### src/rtl/mem_arb_types.sv
// Shared types and constants for the memory port arbiter.
package mem_arb_types;

    typedef enum logic [1:0] {
        IDLE = 2'd0,
        BUSY = 2'd1,
        RESP = 2'd2
    } arb_state_t;

    localparam logic PRIO_RR    = 1'b0;
    localparam logic PRIO_FIXED = 1'b1;

endpackage

### src/rtl/mem_arb_picker.sv
// Combinational winner selection: round-robin after rr_last, or lowest index first.
module mem_arb_picker
    import mem_arb_types::*;
#(
    parameter  int NUM_PORTS = 2,
    localparam int IDX_W     = $clog2(NUM_PORTS)
) (
    input  logic [NUM_PORTS-1:0] req,
    input  logic [IDX_W-1:0]     rr_last,
    input  logic                 mode,
    output logic                 any_req,
    output logic [IDX_W-1:0]     winner
);

    // Scan the request vector in the order the selected policy dictates.
    always_comb begin
        int   idx;
        logic found;
        any_req = |req;
        winner  = '0;
        found   = 1'b0;
        idx     = 0;
        if (mode == PRIO_FIXED) begin
            // Walk downwards so the lowest requesting index is written last.
            for (int i = NUM_PORTS - 1; i >= 0; i--) begin
                if (req[i]) begin
                    winner = IDX_W'(i);
                end
            end
        end else begin
            // Start one past the previous winner and wrap around.
            for (int off = 1; off <= NUM_PORTS; off++) begin
                idx = int'(rr_last) + off;
                if (idx >= NUM_PORTS) begin
                    idx = idx - NUM_PORTS;
                end
                if (!found && req[idx]) begin
                    winner = IDX_W'(idx);
                    found  = 1'b1;
                end
            end
        end
    end

endmodule

### src/rtl/mem_port_arbiter.sv
// N-requester arbiter sharing one hold-until-resp memory bus; all outputs registered.
module mem_port_arbiter
    import mem_arb_types::*;
#(
    parameter  int NUM_PORTS     = 2,
    parameter  int ADDR_WIDTH    = 32,
    parameter  int DATA_WIDTH    = 32,
    parameter  int PRIORITY_MODE = 0,
    localparam int BE_WIDTH      = DATA_WIDTH / 8,
    localparam int IDX_W         = $clog2(NUM_PORTS)
) (
    input  logic                                  clk,
    input  logic                                  rst,
    input  logic [NUM_PORTS-1:0]                  req_read,
    input  logic [NUM_PORTS-1:0]                  req_write,
    input  logic [NUM_PORTS-1:0][BE_WIDTH-1:0]    req_byte_enable,
    input  logic [NUM_PORTS-1:0][ADDR_WIDTH-1:0]  req_address,
    input  logic [NUM_PORTS-1:0][DATA_WIDTH-1:0]  req_wdata,
    output logic [NUM_PORTS-1:0]                  req_resp,
    output logic [DATA_WIDTH-1:0]                 req_rdata,
    output logic                                  mem_read,
    output logic                                  mem_write,
    output logic [BE_WIDTH-1:0]                   mem_byte_enable,
    output logic [ADDR_WIDTH-1:0]                 mem_address,
    output logic [DATA_WIDTH-1:0]                 mem_wdata,
    input  logic [DATA_WIDTH-1:0]                 mem_rdata,
    input  logic                                  mem_resp,
    output logic                                  grant_valid,
    output logic [IDX_W-1:0]                      grant_idx
);

    localparam logic MODE = (PRIORITY_MODE == 1) ? PRIO_FIXED : PRIO_RR;

    arb_state_t             state_q, state_d;
    logic [IDX_W-1:0]       rr_last;
    logic                   any_req;
    logic [IDX_W-1:0]       winner;
    logic [NUM_PORTS-1:0]   req_any;

    // A port asserting both strobes is handled as a write.
    assign req_any = req_read | req_write;

    mem_arb_picker #(
        .NUM_PORTS (NUM_PORTS)
    ) u_picker (
        .req     (req_any),
        .rr_last (rr_last),
        .mode    (MODE),
        .any_req (any_req),
        .winner  (winner)
    );

    // State register; reset abandons any in-flight bus transaction.
    always_ff @(posedge clk or negedge rst) begin
        if (!rst) begin
            state_q <= IDLE;
        end else begin
            state_q <= state_d;
        end
    end

    // Next state: grant on any request, complete on mem_resp, one RESP cycle.
    always_comb begin
        state_d = state_q;
        unique case (state_q)
            IDLE:    if (any_req)  state_d = BUSY;
            BUSY:    if (mem_resp) state_d = RESP;
            RESP:    state_d = IDLE;
            default: state_d = IDLE;
        endcase
    end

    // Datapath: latch the winner's request, forward it, return the completion.
    always_ff @(posedge clk or negedge rst) begin
        if (!rst) begin
            rr_last         <= IDX_W'(NUM_PORTS - 1);
            req_resp        <= '0;
            req_rdata       <= '0;
            mem_read        <= 1'b0;
            mem_write       <= 1'b0;
            mem_byte_enable <= '0;
            mem_address     <= '0;
            mem_wdata       <= '0;
            grant_valid     <= 1'b0;
            grant_idx       <= '0;
        end else begin
            req_resp    <= '0;
            grant_valid <= (state_d != IDLE);
            unique case (state_q)
                IDLE: begin
                    if (any_req) begin
                        mem_write       <= req_write[winner];
                        mem_read        <= ~req_write[winner];
                        mem_byte_enable <= req_byte_enable[winner];
                        mem_address     <= req_address[winner];
                        mem_wdata       <= req_wdata[winner];
                        grant_idx       <= winner;
                        rr_last         <= winner;
                    end
                end
                BUSY: begin
                    if (mem_resp) begin
                        // mem_write still holds the op of the latched transaction.
                        if (!mem_write) begin
                            req_rdata <= mem_rdata;
                        end
                        mem_read  <= 1'b0;
                        mem_write <= 1'b0;
                        req_resp  <= NUM_PORTS'(1) << grant_idx;
                    end
                end
                default: ;
            endcase
        end
    end

endmodule

### config.mk
export PLATFORM = asap7
export DESIGN_NAME = mem_port_arbiter
export DESIGN_NICKNAME = d
export VERILOG_FILES = /design/src/rtl/mem_arb_types.sv /design/src/rtl/mem_arb_picker.sv /design/src/rtl/mem_port_arbiter.sv
export SDC_FILE = /design/constraint.sdc
export NUM_CORES = 1
export LEC_CHECK = 0
export BUFFER_PORTS_ARGS = -buffer_cell BUFx2_ASAP7_75t_R
export CORE_UTILIZATION = 27
export CORNER = TC
export DETAILED_ROUTE_END_ITERATION = 7
export PLACE_DENSITY_LB_ADDON = 0.12
export SYNTH_ARGS = -nofsm -noshare
export SYNTH_HDL_FRONTEND = slang
export SYNTH_HIERARCHICAL = 1
export SYNTH_MINIMUM_KEEP_SIZE = 0
export SYNTH_SLANG_ARGS = --single-unit
### constraint.sdc
# times in ps, capacitances in fF
create_clock -name clk -period 220 [get_ports clk]
set_input_delay 0 -clock clk [delete_from_list [all_inputs] [get_ports clk]]
set_output_delay 0 -clock clk [all_outputs]
set_load 5 [all_outputs]
**Word level (Yosys, flattened, before mapping)**

Cells that the tools add are included.

- $add $sub $neg: 4
- Order comparisons: 5
- Eq/ne operators: 3
- Shift operators: 1
- Multiplexer cells: 29
- Bitwise logic cells: 3
- Reduce and logical (&&, ||, !) cells: 9

Operators by type and width:

| kind | number |
|---|---|
| $mux W32 | 6 |
| $ge A32 B3 Y1 const B | 2 |
| $lt A32 B3 Y1 const B | 2 |
| $sub A32 B3 Y32 const B | 2 |
| $mux W1 | 14 |
| $mux W2 | 4 |
| $mux W4 | 2 |
| $reduce_and A3 Y1 | 2 |
| $ne A2 B2 Y1 const B | 2 |
| $pmux W1 S2 | 2 |
| $pmux W2 S2 | 1 |
| $reduce_bool A2 Y1 | 2 |
| $add A1 B2 Y3 const B | 1 |
| $add A1 B1 Y2 const B | 1 |
| $eq A2 B1 Y1 const B | 1 |
| $logic_not A2 Y1 | 1 |
| $lt A1 B2 Y1 const B | 1 |
| $not A1 Y1 | 2 |
| $or A2 B2 Y2 | 1 |
| $reduce_and A2 Y1 | 1 |
| $reduce_or A2 Y1 | 1 |
| $shl A1 B1 Y2 const A | 1 |
| $logic_and A1 B1 Y1 | 1 |
| $logic_not A1 Y1 | 1 |

- Register bits: 109
- Bits of input ports: 175
- Output and inout bits: 106

**Longest topological paths before layout**

Gate-level depths: netlist of run 1.

- Depth in word-level cells: 15
- Mapped depth: 8

**Hierarchy**

The synthesis of run 1 kept the hierarchy.

By module, submodules not included:

| module | times used | cells each | area each (µm²) |
|---|---|---|---|
| mem_port_arbiter | 1 | 625 | 84.637 |
| mem_arb_picker | 1 | 3 | 0.350 |

**Worst setup path before layout of run 1**

OpenSTA, ideal clock, no wires.

- Path kind: flip-flop to flip-flop
- Start point: register rr_last
- End point: register mem_address[0]
- Library setup time: 25.8 ps
- Data arrival time: 223.8 ps
- Required time: 194.2 ps
- Slack: -29.6 ps
- Stages on the path, launching flop included: 9
- Path buffers: 2
- Cells stage by stage: DFFASRHQNx1 INVx1 OAI21x1 AND2x4 BUFx3 BUFx3 NAND2x1 OA211x2 AOI21x1

- Longest elaborated chain between the ends: 12

Ends and longest elaborated chain:

| element | RTL line | text |
|---|---|---|
| start: declaration | mem_port_arbiter.sv:35 | `logic [IDX_W-1:0] rr_last;` |
| start signal: assignment | mem_port_arbiter.sv:76 | `rr_last <= IDX_W'(NUM_PORTS - 1);` |
| start signal: assignment | mem_port_arbiter.sv:98 | `rr_last <= winner;` |
| $add A1 B1 Y2 | mem_arb_picker.sv:33 | `idx = int'(rr_last) + off;` |
| $sub A32 B3 Y32 / $ge A32 B3 Y1 (equally long branches) | mem_arb_picker.sv:35, mem_arb_picker.sv:34 |  |
| $mux W32 | mem_arb_picker.sv:34 | `if (idx >= NUM_PORTS) begin` |
| $mux W1 (not written as such) (3 in a row) | mem_arb_picker.sv:37 | `if (!found && req[idx]) begin` |
| $mux W1 | mem_arb_picker.sv:37 |  |
| $logic_not A1 Y1 | mem_arb_picker.sv:37 |  |
| $logic_and A1 B1 Y1 | mem_arb_picker.sv:37 |  |
| $mux W1 * | mem_arb_picker.sv:37 |  |
| net winner | mem_port_arbiter.sv:37 | `logic [IDX_W-1:0] winner;` |
| $mux W32 (not written as such) * (2 in a row) | mem_port_arbiter.sv:95 | `mem_address <= req_address[winner];` |
| end signal: assignment | mem_port_arbiter.sv:95 |  |
| end: declaration | mem_port_arbiter.sv:24 | `output logic [ADDR_WIDTH-1:0] mem_address,` |

Mark *: on every way through the listed nets, which the timed path passes. The rest lies on a longest branch. The select of a mux whose other input is x is not followed.
A chain may end at the register's enable or synchronous reset.

**Worst setup path after layout of run 1**

- Start point: register rr_last
- End point: register mem_address[24]

The elaborated chain is that of the path after synthesis.

==> results of run 1 <==
## where the power goes
group	internal (W)	total (W)	switching, W
combinational	0.000768	0.00188	0.00111
clock	0.000112	0.000339	0.000227
sequential	0.000987	0.00117	0.000178
total	0.00187	0.00339	0.00152
## area by class of cell
cell class | instances | area share, %
clock buffers | 10 | 0.723
well taps | 130 | 2.44
clock inverters | 6 | 0.808
flip-flops and latches | 109 | 26.6
tie cells | 110 | 3.10
inverters | 182 | 5.19
multi-input cells | 291 | 20.3
repair buffers | 831 | 40.8
## stage by stage
step           cell area (um^2)  TNS (ps)  setup WS, ps  hold slack (ps)  total power (W)
2_1_floorplan              91.0      -720         -12.1            -26.7          0.00239
3_3_place_gp                113     -1099         -25.2             3.49          0.00287
3_5_place_dp                113     -1381         -30.9             3.53          0.00287
4_1_cts                     134     -1270         -21.5            -42.0          0.00331
5_1_grt                     155     -1847         -33.2            0.577          0.00351
6_report                    155     -1267         -23.7             2.83          0.00339
## layer usage
metal / vias up / GRT usage (%) / share of wire, %
M1: 3710 / - / -
M2: 4968 / 16.8 / 36
M3: 561 / 15.9 / 49
M4: 178 / 3.13 / 9.3
M5: 0 / 3.43 / 6.4
M6: 0 / 0 / 0
M7: - / 0 / 0
## flip-flops by register name, indices dropped and copies added, names as in the netlist, 2 cells and up
| name | count |
|---|---|
| mem_wdata | 32 |
| mem_byte_enable | 4 |
| mem_address | 32 |
| req_resp | 2 |
| state_q | 2 |
| req_rdata | 32 |
## placed cells by master, fill, tap and decap left out, types with 3 or more instances in the layout
cell type and n:
BUFx2_ASAP7_75t_R 789, INVx1_ASAP7_75t_R 178, DFFASRHQNx1_ASAP7_75t_R 109, TIEHIx1_ASAP7_75t_R 109, AOI21x1_ASAP7_75t_R 71, OA211x2_ASAP7_75t_R 68, NAND2x1_ASAP7_75t_R 67, AND5x1_ASAP7_75t_R 32
AO21x1_ASAP7_75t_R 31, BUFx3_ASAP7_75t_R 17, BUFx6f_ASAP7_75t_R 14, BUFx4_ASAP7_75t_R 9, BUFx12f_ASAP7_75t_R 7, BUFx4f_ASAP7_75t_R 4, INVx3_ASAP7_75t_R 3, OR2x2_ASAP7_75t_R 3
OAI21x1_ASAP7_75t_R 3
## worst paths after layout
check / end / slack [ps] / depth (start not counted)
min: mem_read / 3 / 6
min reg2reg: mem_wdata[17] / 56 / 1
min in group asynchronous: req_rdata[19] / 4 / 6
max in group asynchronous: mem_address[17] / 115 / 7
max: mem_address[24] / -24 / 7
max reg2reg: mem_address[24] / -24 / 7
## timing repair
action / 4_1_cts / 5_1_grt
hold buffers: 232 / 277
endpoints found under the hold margin: 213 / 102
setup endpoints to repair: 99 / 101
setup buffers: 1 / 1
cloned: 6 / 1
pin swaps: 8 / 0
gates resized for setup: 15 / 9
## worst max-delay path: cells and delay by family, from the launching register on
family | cells | cell delay, ps
AO/OA/AOI/OAI | 3 | 68
AND/OR/NAND/NOR | 2 | 45
flip-flops | 1 | 66
buffers and inverters | 2 | 40
## cell families (layout without fill, tap and decap cells)
| family | after synthesis | in the layout | synth area share [%] |
|---|---|---|---|
| other | 2 | 110 | 0.103 |
| buffers and inverters | 227 | 1029 | 14.6 |
| AND/OR/NAND/NOR | 112 | 113 | 13.1 |
| flip-flops | 109 | 109 | 48.6 |
| AO/OA/AOI/OAI | 178 | 178 | 23.5 |
==> results, run 1 <==
- The run finished, with violations left.
- The checks that failed: setup timing.
- The number of fillers in the final layout is 1587.
- Routability-driven placement finished with a final weighted congestion of 0.554.
- The root buffer selected by CTS is BUFx4_ASAP7_75t_R.
- Global routing used 8.01% of the available tracks across all layers.
- Summed over all cells, the static leakage comes to 115 nW.
- The number of diodes is 0.
- In this run the worst path has a maximum fanout of 15.
- The worst hold path belongs to the class in -> reg.
- The peak supply drop is 4.41 mV.
- The synthesized netlist contains 27 unique library cells.
- The most frequently used cell type in the post-synthesis netlist is INVx1_ASAP7_75t_R.
- In this run the most critical hold path is launched from req_write[1].
- The proportion of netlist area held by the largest area contributor is 48.6%.
- The floorplan has 65 rows.
- Data on the critical path arrives at its endpoint at 297 ps.
- Across the run, the number of max-cap violations was 0.
- The nature of the critical path endpoint is a flop.
- The nature of the critical path startpoint is a flop.
- The startpoint identified for the worst register-to-register timing path is rr_last.
- The smallest clock period supported by the final layout is computed as 244 ps.
- The synthesized instance count is 628.
- Port buffering added 280 buffers.
- The count of warnings emitted by yosys is 33.
- The power density of the placed cells is 21800 nW/um^2.
- The total wirelength of the detailed-routed design is 2920 um.
- The average vias per placed instance is 5.64.
- The number of global-route vias before repair was 8120.
- For this block, the initial DRC count from the detailed router was 183.
- The cell area that synthesis handed to floorplanning was 85.0 um^2.
- Dividing the detail-routed wire length by the instance count gives 1.75 um.
- Clock-pin slew was measured on the worst setup and hold paths at 34 ps.
- Yosys attributes the largest share of cell area to DFFASRHQNx1_ASAP7_75t_R, AOI21x1_ASAP7_75t_R, OA211x2_ASAP7_75t_R.
- The register bit count reported by yosys is 109.
- The cell type with the largest total area after synthesis is DFFASRHQNx1_ASAP7_75t_R.
- For this block, the via count after detailed routing is 9417.
- The die area is 390 um^2.
- 281 I/O pins were placed.
- The later pin in the worst-skew pair is clocked with a latency of 69 ps.
- The most critical setup path has its startpoint at rr_last.
- TritonCTS created 9 clock buffers.
- The final critical-path share of the clock period is 111%.
- The starting density of the core is 27.3%.
- The critical path goes through INVx1, OAI21x1, AND2x6, BUFx6f, NAND2x1, OA211x2, AOI21x1.
- The highest-delay cell along the critical path is DFFASRHQNx1_ASAP7_75t_R.
- The share of cells above drive strength 1 is 60.8%.
- A synthesized cell averages 0.135 um^2.
- For this run, asynchronously set or reset flops after synthesis account for 100%.
- After the flow finishes, the layout carries non-filler instances totaling 1669.
- At the worst endpoint, the required time is 273 ps.
- The final count of pins violating max slew is 0.
- The setup path with the least slack is of type reg -> reg.
- Setup violations remaining at the end of the flow were counted as 70.
- The total overflow left after global routing is 0.
- The core occupancy in the finished layout is 49.9%.
- The number of nets in the layout is 1709.
- Summing the sequential cell areas from Yosys gives 48.6% of the chip area.
- The area of combinational cells with multiple inputs is 31.5 um^2.
- The residual antenna-violating net count after detailed routing is 0.
- In this run, placement finished with an instance count of 1135.
- Setup repair after global routing could not meet its margin everywhere.
- TritonCTS built the clock tree.
- In the synthesized netlist the dominant register cell turns out to be DFFASRHQNx1_ASAP7_75t_R.
- Detailed placement ended at an HPWL of 1800 um.
- Static timing analysis puts the maximum clock frequency at 4100 MHz.
- For this design, the sink count on the clock tree is 109.
- Across the whole layout, storage elements account for 41.3 um^2.
- The commonest cells after synthesis are INVx1_ASAP7_75t_R, DFFASRHQNx1_ASAP7_75t_R, AOI21x1_ASAP7_75t_R.
- The placeable core region is 311 um^2.
- Relative to the synthesized area, the layout overhead comes to 82.6%.
- The sum of routed wire segments on M2 is 1050 um.
- The first global-routing pass estimated 3980 um of wire.
- The die is 19.7 um wide.
- The largest single stage delay on the critical path is 66 ps.
- Wire segments on M4 add up to 271 um in the final route.
- The worst relative slew slack is 68.5%.
- The pre-antenna-repair detailed-routing pass consisted of 4 iterations.
- The H-tree level count is 3.
- The largest clock skew in the final design is 4.96 ps.
- The worst-case setup margin in the final layout is -23.7 ps.
- Entering global routing, the biggest net connects 51 pins.
- At the pin with the least slew margin, the transition time is 101 ps.
- The vertical die dimension is 19.7 um.
- The final-report hold violation count came to 0.
- The number of remaining DRC errors is 0.
- In the detailed route, the total length drawn on M3 is 1420 um.
- The clock passes through at most 2 buffers.
Note: power is estimated with default switching activity, not from simulation.
==> run 2: changes to the inputs <==
Settings changed: CTS_BUF_LIST set to BUFx16f_ASAP7_75t_R, GPL_TIMING_DRIVEN set to 0.
==> results, run 2 (same netlist as run 1, synthesis figures left out) <==
- The run finished, with violations left.
- The checks that failed: setup timing.
- The internal power contribution is 0.00203 W (+8.9%).
- The die area came to 390 um^2 (unchanged).
- The placed cell count came to 1148 (+1.1%).
- In the layout the commonest cells are BUFx2_ASAP7_75t_R, INVx1_ASAP7_75t_R, DFFASRHQNx1_ASAP7_75t_R, TIEHIx1_ASAP7_75t_R, AOI21x1_ASAP7_75t_R.
- The wire length of the first global-routing pass was 3970 um (-0.33%).
- The nature of the critical path startpoint is a flop.
- The vertical die dimension is 19.7 um (unchanged).
- The largest clock skew in the final design is 4.14 ps (-0.819 ps).
- The total clock buffers created by CTS was 9 (unchanged).
- The worst-path maximum fanout is 6 (-9).
- The pin slew with the least headroom to its limit is 160 ps (+59.2 ps).
- The total wirelength of the detailed-routed design was 2560 um (-12%).
- The floorplan row count is 65 (unchanged).
- The proportion of power drawn by the clock network was 15.4% (+5.4 points).
- The number of top-level pins is 281 (unchanged).
- The share of cells above drive strength 1 was 50.4% (-10 points).
- STA classifies the critical path endpoint as a flop.
- The peak supply drop is 6.28 mV (+42%).
- In the final layout, the registers with the most flip-flops are mem_address (32), mem_wdata (32), req_rdata (32).
- The data required time of the critical path was 250 ps (-23 ps).
- The last weighted congestion value of the routability-driven placer is 0.563 (+1.6%).
- The overall via count from detail_route is 7881 (-16%).
- The data arrival time of the critical path is 275 ps (-22 ps).
- The maximum clock insertion buffer count is 2 (unchanged).
- The DRC violation total after the first TritonRoute iteration is 140 (-23%).
- The number of diodes is 0 (unchanged).
- The power dissipated by switching net loads came to 0.00151 W (-0.39%).
- The clock latency of the later-clocked register in the worst-skew pair is 50 ps (-19 ps).
- The tightest hold margin is 1.85 ps (-0.986 ps).
- The most numerous cell type found on the critical path is BUFx12f_ASAP7_75t_R.
- The power share of the sequential group is 33.0% (-1.4 points).
- The number of fillers in the final layout is 1690 (+6.5%).
- On the critical path, the stage with the largest delay is an instance of DFFASRHQNx1_ASAP7_75t_R.
- The detailed placer's ending HPWL came to 1890 um (+5.0%).
- The fraction of power spent switching nets is 42.7% (-2.2 points).
- The number of global-route vias before repair is 7776 (-4.2%).
- The number of buffer cells added on primary ports is 280 (unchanged).
- Compared with the post-synthesis result, the final layout area differs by 58.9%.
- The maximum operating frequency is 4080 MHz (-0.51%).
- The power density of the placed cells is 26300 nW/um^2 (+20%).
- The starting density of the core is 27.3% (unchanged).
- The average vias per placed instance is 5.83 (+3.3%).
- The clock slew seen by the registers of the worst setup and hold paths is 18 ps (-16 ps).
- The worst setup slack before clock tree synthesis is -35.2 ps (-4.25 ps).
- The time the worst path needs with I/O delays and setup is 245 ps (+1.25 ps).
- The total global routing overflow came to 0 (unchanged).
- The number of sinks handled by clock tree synthesis was 109 (unchanged).
- The placeable core region was 311 um^2 (unchanged).
- The final count of pins violating max slew came to 0 (unchanged).
- The CTS tree is done.
- The library cell used most frequently in the layout, excluding fill and tap cells, is BUFx2_ASAP7_75t_R.
- The number of standard cells in the layout, taps in and fillers out is 1352 (-19%).
- The setup violation total in the final timing report is 100 (+43%).
- The power consumption is 0.00355 W (+4.8%).
- In this run the worst hold path is classified as in -> reg.
- The x dimension of the die came to 19.7 um (unchanged).
- The worst-case setup margin in the final layout was -25.0 ps (-1.25 ps).
- The H-tree level count is 3 (unchanged).
- The setup path with the least slack is of type reg -> reg.
- The root buffer cell chosen for the clock tree is BUFx16f_ASAP7_75t_R.
- The final critical-path share of the clock period is 111% (+0.57 points).
- The number of search-and-repair iterations in the first detailed-routing pass is 4 (unchanged).
- The max-cap violation count is 0 (unchanged).
- The largest net degree at the start of global routing is 41 (-20%).
- The relative contribution of combinational cells to total power is 51.6% (-3.9 points).
- The number of remaining DRC errors is 0 (unchanged).
- The number of nets in the layout was 1393 (-18%).
- The routed wire length per instance is 1.89 um (+8.2%).
- The final-report hold violation count came to 0 (unchanged).
- The maximum single-stage delay on the critical path is 61 ps (-5 ps).
- The worst relative slew slack was 50.0% (-18 points).
- The total routing usage reported by global routing is 8.03% (+0.015 points).
- Traced cell by cell, the critical path runs through INVx1, OAI21x1, AND2x4, BUFx12f, BUFx12f, NAND2x1, OA211x2, AOI21x1.
- The residual antenna-violating net count after detailed routing is 0 (unchanged).
- Setup repair after global routing could not meet its margin everywhere.
- The static leakage is 99.8 nW (-13%).
==> run 2: cell types whose count changed in the layout (fill, tap and decap cells not counted), sizes merged <==
cell / before / now
BUF: 841 / 525
AND2: 5 / 4
INV: 185 / 187
CKINVDC: 3 / 1
==> run 2: stage by stage <==
stage	area [um^2]	util, %	TNS [ps]
finish	135	43.4	-1677
global route	135	43.4	-2384
CTS	134	43.1	-1629
detailed placement	116	37.3	-2502
global placement	115	37.0	-2515
floorplan	91.0	-	-720
==> run 2: power groups by stage <==
stage | Sequential, W | Clock [W] | Combinational, W
floorplan | 0.00117 | 0 | 0.00122
CTS | 0.00118 | 0.000556 | 0.00183
global route | 0.00119 | 0.000576 | 0.00192
detailed placement | 0.00119 | 0 | 0.00173
finish | 0.00117 | 0.000546 | 0.00183
global placement | 0.00119 | 0 | 0.00172
==> run 2: final cells by class <==
type | instances | area [um^2] | area share [%]
repair buffers | 471 | 36.4 | 27.0
well taps | 130 | 3.79 | 2.81
inverters | 182 | 8.03 | 5.95
tie cells | 110 | 4.81 | 3.56
multi-input cells | 290 | 31.1 | 23.1
plain buffers | 45 | 5.82 | 4.31
flip-flops and latches | 109 | 41.3 | 30.6
clock buffers | 9 | 2.89 | 2.14
clock inverters | 6 | 0.816 | 0.605
==> run 2: final timing paths <==
path | to | cells past startpoint | slack (ps) | start
min in group asynchronous | req_rdata[23] | 5 | 11 | rst
setup / recovery | mem_address[17] | 8 | -25 | rr_last
hold reg to reg | mem_address[16] | 1 | 57 | mem_address[16]
setup reg to reg | mem_address[17] | 8 | -25 | rr_last
max in group asynchronous | rr_last | 6 | 117 | rst
hold / removal | mem_address[18] | 5 | 2 | req_address[18]
==> run 2: layer usage <==
| metal | global-route usage [%] | vias up | wire length, um |
|---|---|---|---|
| M7 | 0 | - | 0 |
| M6 | 0 | 0 | 0 |
| M5 | 2.86 | 0 | 159 |
| M4 | 2.74 | 173 | 229 |
| M3 | 15.7 | 459 | 1170 |
| M2 | 18.0 | 4173 | 1000 |
| M1 | - | 3076 | - |
==> run 2: critical path: cells and delay by family, from the launching register on <==
kind	cells	cell delay, ps
AOI/OAI and AO/OA	3	64
and+or+nand+nor	2	36
buffers and inverters	3	56
DFF	1	61
==> run 2: timing repair <==
| action | in CTS | in global routing |
|---|---|---|
| setup buffers | 2 | 4 |
| setup endpoints to repair | 102 | 102 |
| hold buffers | 173 | 0 |
| pin swaps | 1 | 2 |
| resized for setup | 23 | 9 |
| endpoints found under the hold margin | 134 | 0 |
| cloned | 7 | 3 |
